`src/rtl/pair_sort_sequencer.sv`:
```
// Job controller feeding value pairs from a source FIFO into the 2-value sorter and
// merging sorter output with an odd-tail bypass. Optional stats: PAIR_SORT_STATS_EN.
module pair_sort_sequencer #(
    parameter int LEN_W = 8,
    parameter int DW    = 8
) (
    input  logic             clock,
    input  logic             reset,
    input  logic             go,
    input  logic [LEN_W-1:0] len,
    input  logic             src_empty,
    input  logic [DW-1:0]    src_data,
    output logic             src_pop_n,
    input  logic             dst_room2,
    output logic             sort_start,
    output logic [DW-1:0]    sort_a,
    output logic [DW-1:0]    sort_b,
    input  logic [DW-1:0]    sort_data,
    input  logic             sort_push_n,
    output logic [DW-1:0]    dst_data,
    output logic             dst_push_n,
    output logic             busy,
    output logic             done,
`ifdef PAIR_SORT_STATS_EN
    output logic [LEN_W-1:0] pair_cnt,
    output logic             tail_seen,
`endif
    output logic             err
);

    typedef enum logic [3:0] {
        IDLE      = 4'd0,
        FETCH_A   = 4'd1,
        FETCH_B   = 4'd2,
        WAIT_ROOM = 4'd3,
        START     = 4'd4,
        DRAIN1    = 4'd5,
        DRAIN2    = 4'd6,
        TAIL      = 4'd7,
        DONE      = 4'd8
    } state_t;

    state_t           state_r, state_next;
    logic [LEN_W-1:0] remaining_r, remaining_next;
    logic [DW-1:0]    sort_a_r, sort_a_next;
    logic [DW-1:0]    sort_b_r, sort_b_next;
    logic             err_r, err_next;
    logic             sort_start_r, busy_r, done_r;
    logic             go_accept_s, tail_pop_s;
    logic [LEN_W-1:0] remaining_dec_s;

    // Saturating decrement so the element counter can never wrap below zero.
    assign remaining_dec_s = (remaining_r == '0) ? '0 : remaining_r - LEN_W'(1);

    // Next-state, datapath capture and the combinational FIFO/sorter handshakes.
    always_comb begin
        state_next     = state_r;
        remaining_next = remaining_r;
        sort_a_next    = sort_a_r;
        sort_b_next    = sort_b_r;
        err_next       = err_r;
        src_pop_n      = 1'b1;
        dst_push_n     = 1'b1;
        dst_data       = '0;
        go_accept_s    = 1'b0;
        tail_pop_s     = 1'b0;
        case (state_r)
            IDLE: begin
                if (go) begin
                    go_accept_s    = 1'b1;
                    remaining_next = len;
                    err_next       = 1'b0;
                    if (len == '0) begin
                        state_next = DONE;
                    end else if (len == LEN_W'(1)) begin
                        state_next = TAIL;
                    end else begin
                        state_next = FETCH_A;
                    end
                end else begin
                    state_next = IDLE;
                end
            end
            FETCH_A, FETCH_B: begin
                if (!src_empty) begin
                    src_pop_n      = 1'b0;
                    remaining_next = remaining_dec_s;
                    if (state_r == FETCH_A) begin
                        sort_a_next = src_data;
                        state_next  = FETCH_B;
                    end else begin
                        sort_b_next = src_data;
                        state_next  = WAIT_ROOM;
                    end
                end else begin
                    state_next = state_r;
                end
            end
            WAIT_ROOM: begin
                // The sorter cannot stall, so both result slots must be free first.
                if (dst_room2) begin
                    state_next = START;
                end else begin
                    state_next = WAIT_ROOM;
                end
            end
            START: begin
                state_next = DRAIN1;
            end
            DRAIN1, DRAIN2: begin
                if (!sort_push_n) begin
                    dst_push_n = 1'b0;
                    dst_data   = sort_data;
                end else begin
                    err_next = 1'b1;
                end
                if (state_r == DRAIN1) begin
                    state_next = DRAIN2;
                end else if (remaining_r >= LEN_W'(2)) begin
                    state_next = FETCH_A;
                end else if (remaining_r == LEN_W'(1)) begin
                    state_next = TAIL;
                end else begin
                    state_next = DONE;
                end
            end
            TAIL: begin
                if (!src_empty && dst_room2) begin
                    tail_pop_s     = 1'b1;
                    src_pop_n      = 1'b0;
                    dst_push_n     = 1'b0;
                    dst_data       = src_data;
                    remaining_next = '0;
                    state_next     = DONE;
                end else begin
                    state_next = TAIL;
                end
            end
            DONE: begin
                state_next = IDLE;
            end
            default: begin
                state_next = IDLE;
            end
        endcase
        // A sorter push outside the drain window is a protocol violation and is dropped.
        if (!sort_push_n && (state_r != DRAIN1) && (state_r != DRAIN2)) begin
            err_next = 1'b1;
        end else begin
            err_next = err_next;
        end
    end

    // State, operands, counter and status flags; flags are aligned with the state they describe.
    always_ff @(posedge clock or negedge reset) begin
        if (!reset) begin
            state_r      <= IDLE;
            remaining_r  <= '0;
            sort_a_r     <= '0;
            sort_b_r     <= '0;
            err_r        <= 1'b0;
            sort_start_r <= 1'b0;
            busy_r       <= 1'b0;
            done_r       <= 1'b0;
        end else begin
            state_r      <= state_next;
            remaining_r  <= remaining_next;
            sort_a_r     <= sort_a_next;
            sort_b_r     <= sort_b_next;
            err_r        <= err_next;
            sort_start_r <= (state_next == START);
            busy_r       <= (state_next != IDLE);
            done_r       <= (state_next == DONE);
        end
    end

    assign sort_start = sort_start_r;
    assign sort_a     = sort_a_r;
    assign sort_b     = sort_b_r;
    assign busy       = busy_r;
    assign done       = done_r;
    assign err        = err_r;

`ifdef PAIR_SORT_STATS_EN
    logic [LEN_W-1:0] pair_cnt_r;
    logic             tail_seen_r;

    // Per-job statistics, cleared when a new job is accepted and held after it ends.
    always_ff @(posedge clock or negedge reset) begin
        if (!reset) begin
            pair_cnt_r  <= '0;
            tail_seen_r <= 1'b0;
        end else if (go_accept_s) begin
            pair_cnt_r  <= '0;
            tail_seen_r <= 1'b0;
        end else begin
            if (state_r == DRAIN2) begin
                pair_cnt_r <= pair_cnt_r + LEN_W'(1);
            end
            if (tail_pop_s) begin
                tail_seen_r <= 1'b1;
            end
        end
    end

    assign pair_cnt  = pair_cnt_r;
    assign tail_seen = tail_seen_r;
`endif

endmodule
```
`config.mk`:
```
export PLATFORM = ihp-sg13g2
export DESIGN_NAME = pair_sort_sequencer
export DESIGN_NICKNAME = d
export VERILOG_FILES = /design/src/rtl/pair_sort_sequencer.sv
export SDC_FILE = /design/constraint.sdc
export NUM_CORES = 1
export LEC_CHECK = 0
export ABC_AREA = 1
export BUFFER_PORTS_ARGS = -buffer_cell sg13g2_buf_2
export CELL_PAD_IN_SITES_DETAIL_PLACEMENT = 0
export CELL_PAD_IN_SITES_GLOBAL_PLACEMENT = 1
export CORE_ASPECT_RATIO = 1.1
export CORE_MARGIN = 30
export CORE_UTILIZATION = 30
export CTS_CLUSTER_SIZE = 5
export DETAILED_ROUTE_END_ITERATION = 10
export PLACE_DENSITY = 0.77
export SLEW_MARGIN = 15
export SYNTH_ARGS = -nofsm -noshare
export SYNTH_HDL_FRONTEND = slang
export SYNTH_SLANG_ARGS = --single-unit
```
`constraint.sdc`:
```
create_clock -name clock -period 1.2 [get_ports clock]
set_input_delay 0.24 -clock clock [delete_from_list [all_inputs] [get_ports clock]]
set_output_delay 0.24 -clock clock [all_outputs]
set_load 0.005 [all_outputs]
```
; After elaboration in Yosys (flattened, before gate mapping)
; Cells that the tools add are included.
[totals]
in_bits = 30
out_inout_bits = 30
ff_bits = 32
[classes]
n_mux = 28
add_sub_neg = 1
n_reduce_logical = 17
bitwise = 2
n_lt_le_gt_ge = 1
eq_ne = 18
[op_table]
columns = op, count
row1 = $mux 8, 6
row2 = $mux 4, 7
row3 = $pmux 4 s6, 1
row4 = $pmux 8 s3, 1
row5 = $eq 4x3->1 const B, 5
row6 = $eq 8x1->1 const B, 2
row7 = $logic_not 8->1, 2
row8 = $pmux 8 s2, 1
row9 = $reduce_and 3->1, 3
row10 = $eq 4x2->1 const B, 2
row11 = $ge 8x2->1 const B, 1
row12 = $ne 4x3->1 const B, 2
row13 = $sub 8x1->8 const B, 1
row14 = $mux 1, 7
row15 = $mux 3, 2
row16 = $ne 2x2->1 const B, 3
row17 = $ne 3x3->1 const B, 2
row18 = $pmux 1 s2, 3
row19 = $reduce_bool 3->1, 2
row20 = $eq 4x1->1 const B, 1
row21 = $eq 4x4->1 const B, 1
row22 = $logic_not 4->1, 1
row23 = $reduce_and 4->1, 1
row24 = $reduce_bool 4->1, 1
row25 = other kinds (4), 9

; Logic depth before layout (Yosys ltp)
[depth]
word_depth = 6
mapped_depth = 10
ltp_nobuf = 10

; Worst setup path after synthesis
; Ideal clock, no wire load.
[synth_path]
path_kind = flip-flop to output port
from = reg state_r[1]
to = out dst_data[0]
t_required_ns = 0.960
n_path_buf = 0
arrival_time_ns = 0.707
slack_ns = 0.253
path_stages_with_launch = 7
path_cell_list = dfrbpq_1 nor2_1 nor2_1 nand2_1 nor2_2 nand2_1 o21ai_1
[synth_between]
elab_chain_cells = 3
word_cells_on_any_way = 5
classes_between = eq/ne: 3 / mux: 1 / reduce/logical: 1
[synth_rtl]
columns = element, line_no
row1 = from (decl), 43  ; state_t state_r, state_next;
row2 = from (signal assigned), 166  ; state_r <= state_next;
row3 = $eq 4x3->1, 67  ; case (state_r)
row4 = $reduce_or 2->1, 67
row5 = $pmux 8 s2 (*), 67
row6 = to (decl), 20  ; output logic [DW-1:0] dst_data,
; Mark *: on every way between the ends. The rest lies on a longest branch, timed or not.

; Worst setup path in the final report
[layout_path]
from = reg state_r[2]
to = out dst_data[1]
; The elaborated chain is that of the path after synthesis.

==> impl_metrics.yaml <==
yosys:
  seq_area_frac_synth_pct: 47.21
  syn_nets: 275
  synthFlopType: "dfrbpq_1"
  synth_top_area_share_pct: 47.21
  syn_inst: 245
  syn_area_per_cell_um2: 13.13
  syn_area_um2: 3217
  yosysUniqueCellTypes: 21
  synth_seq_cells: 31
  synthTopCellsByCount: "74 x nand2_1, 33 x nor2_1, 31 x dfrbpq_1"
  synth.most_common_cell: "nand2_1"
  synth_warnings: 1
  yosys-top-cells-area: "dfrbpq_1 47%, nand2_1 17%, nor2_1 7.4%"
  yosys.area.top_type: "dfrbpq_1"
finish:
  final_layout_size_suffix_gt1_share_pct: 36.65
  fillerInstances: 688
  n_antenna_cell: 0
  nNetsFinal: 383
  fin_cells: 352
  syn_to_final_growth_pct: 36.44
worst_setup_path:
  end_kind: "primary output"
  worst-setup-path-type: "reg2out"
  cp_data_arrival_time_ns: 1.03
  cp_slowest_cell: "dfrbpq_2"
  crit_chain: "nand2_2 -> nor2_2 -> nand2_2 -> nor2_2 -> buf_8 -> nand2_1 -> o21ai_1 -> buf_2"
  path_max_fanout: 8
  crit_path_start_kind: "register"
  cp.required_ns: 0.96
  cpPeakStageDelay_ns: 0.20
clock_network:
  cts_sinks: 31
  htree_levels: 3
  postCtsHoldBufs: 0
  cts_root_buf: "buf_4"
  cts.path.max_buffers: 2
  cts_tree: "built"
  clk_pin_slew_ns: 0.04
  clk_latency_ns: 0.22
  cts_made_buffers: 9
global_routing:
  overflow: 0
  grt_pass1_vias: 1903
  grt_pass1_wl_um: 12300
  antenna_found_initial: 0
  grt_start_max_net_pins: 9
  grt_use_total_pct: 4.205
sta:
  finalSetupViolations: 10
  drv_slew: 0
  tightest_slew_ns: 0.2973
  min_period_ns: 1.275
  max_freq_mhz: 784.6
  relSlewSlack_pct: 88.14
  fanout_violations: 0
  setup_ws_ns: -0.07454
  hold_viol: 0
  clock_skew_ns: 0.004561
  rsz0062_at_grt: "yes"
  finalCritPeriodShare_pct: 106.2
die:
  die_w_um: 158.7
  start_util_pct: 30.89
  rows: 28
  core-area_um2: 10410
  die_area_um2: 26760
  io_pins: 60
  die_h_um: 168.6
  n_tap_cell: 0
placed_design:
  port_buffers: 59
  dp.final_hpwl_um: 6572
  dp_cells: 319
  gp_congestion: 0.5678
drt:
  dr.pass1.iters: 4
  route.detailed.drc: 0
  routed_wl_um: 8334
  postRouteAntennaNets: 0
  drt_iter0_drc: 105
  wire_per_inst_um: 23.68
  drt-vias-per-instance: 5.227
  via_count: 1840
power_and_ir_drop:
  p_per_area_nw_per_um2: 1069
  p_leak_uw: 0.3941
  peakVddDrop_v: 0.02846
  finalPower_uw: 4690
run:
  drv_cap: 0
run_status:
  violations: "setup timing"
  status: "complete, but fails checks"
min_path:
  hp-class: "in2reg"
-- path summary, 6_finish.rpt --
kind	from	endpoint	slack (ns)	depth (start not counted)
max in group asynchronous	reset	sort_a[0]	0.61	2
setup / recovery	state_r[2]	dst_data[1]	-0.07	8
setup reg to reg	state_r[2]	err	-0.01	12
min in group asynchronous	reset	remaining_r[3]	0.27	1
hold / removal	src_data[7]	sort_a[7]	0.22	3
hold reg to reg	sort_b[1]	sort_b[1]	0.29	2
-- per-stage QoR --
stage | utilization [%] | setup slack (ns) | hold WS (ns) | instance area (um2) | TNS (ns)
2_1_floorplan | - | 0.2530 | 0.2753 | 3217 | 0
3_3_place_gp | 37.26 | 0.08105 | 0.2772 | 3881 | 0
3_5_place_dp | 37.26 | 0.06144 | 0.2847 | 3881 | 0
4_1_cts | 40.70 | -0.06702 | 0.2074 | 4238 | -0.4707
5_1_grt | 42.14 | -0.1773 | 0.2240 | 4389 | -1.835
6_report | 42.14 | -0.07454 | 0.2238 | 4389 | -0.5272
-- power breakdown --
| part | switching [uW] | internal [uW] | total [uW] |
|---|---|---|---|
| clock | 238 | 276 | 514 |
| sequential | 189 | 2030 | 2220 |
| combinational | 1060 | 888 | 1950 |
-- cell families after synthesis --
family,Yosys count,synth area share (%)
XOR/XNOR,4,1.805
buffers and inverters,33,6.261
AND/OR/NAND/NOR,143,35.14
flip-flops,31,47.21
AO/OA/AOI/OAI,34,9.588
-- routing by layer --
| layer | vias to the layer above | track usage (%) | wire length (um) |
|---|---|---|---|
| Metal1 | 1002 | - | - |
| Metal2 | 789 | 9.904 | 4276 |
| Metal3 | 49 | 7.153 | 3742 |
| Metal4 | 0 | 0.08408 | 315 |
| Metal5 | - | 0 | 0 |
-- worst max-delay path, delay by kind of cell (launching register included) --
kind	cells	cell delay, ns
and+or+nand+nor	5	0.37
DFF	1	0.20
buffers and inverters	2	0.20
AOI/OAI and AO/OA	1	0.04
-- placed cells by master, fill, tap and decap left out, types with 3 or more instances in the layout --
master	netlist	layout
nor3_1	5	4
inv_1	26	26
dfrbpq_2	0	4
nand2_2	6	30
buf_1	1	33
nor2_1	33	28
xnor2_1	3	3
dfrbpq_1	31	27
o21ai_1	25	25
nand3_1	7	7
a21oi_1	9	9
buf_8	0	5
nand2_1	74	50
buf_4	0	12
buf_2	3	60
nand2b_1	5	5
nor2_2	8	13
-- what timing repair did --
| item | in CTS | in global routing |
|---|---|---|
| pin swaps | 5 | 7 |
| resized for setup | 16 | 30 |
| setup buffers | 23 | 5 |
| endpoints found under the setup margin | 10 | 24 |
-- state kept, by name (all words and copies together) (netlist names) --
| register | flops |
|---|---|
| err | 1 |
| state_r | 3 |
| sort_a | 8 |
| done | 1 |
| sort_start | 1 |
| remaining_r | 8 |
| busy | 1 |
| sort_b | 8 |
-- layout make-up --
type	count	area [um2]	area share, %
sequential	31	1526	34.77
timing repair buffer	101	945.3	21.54
clock buffer	9	130.6	2.976
multi-input combinational	181	1609	36.67
inverter	29	172.4	3.927
clock inverter	1	5.443	0.1240
(Power assumes the default switching activity.)
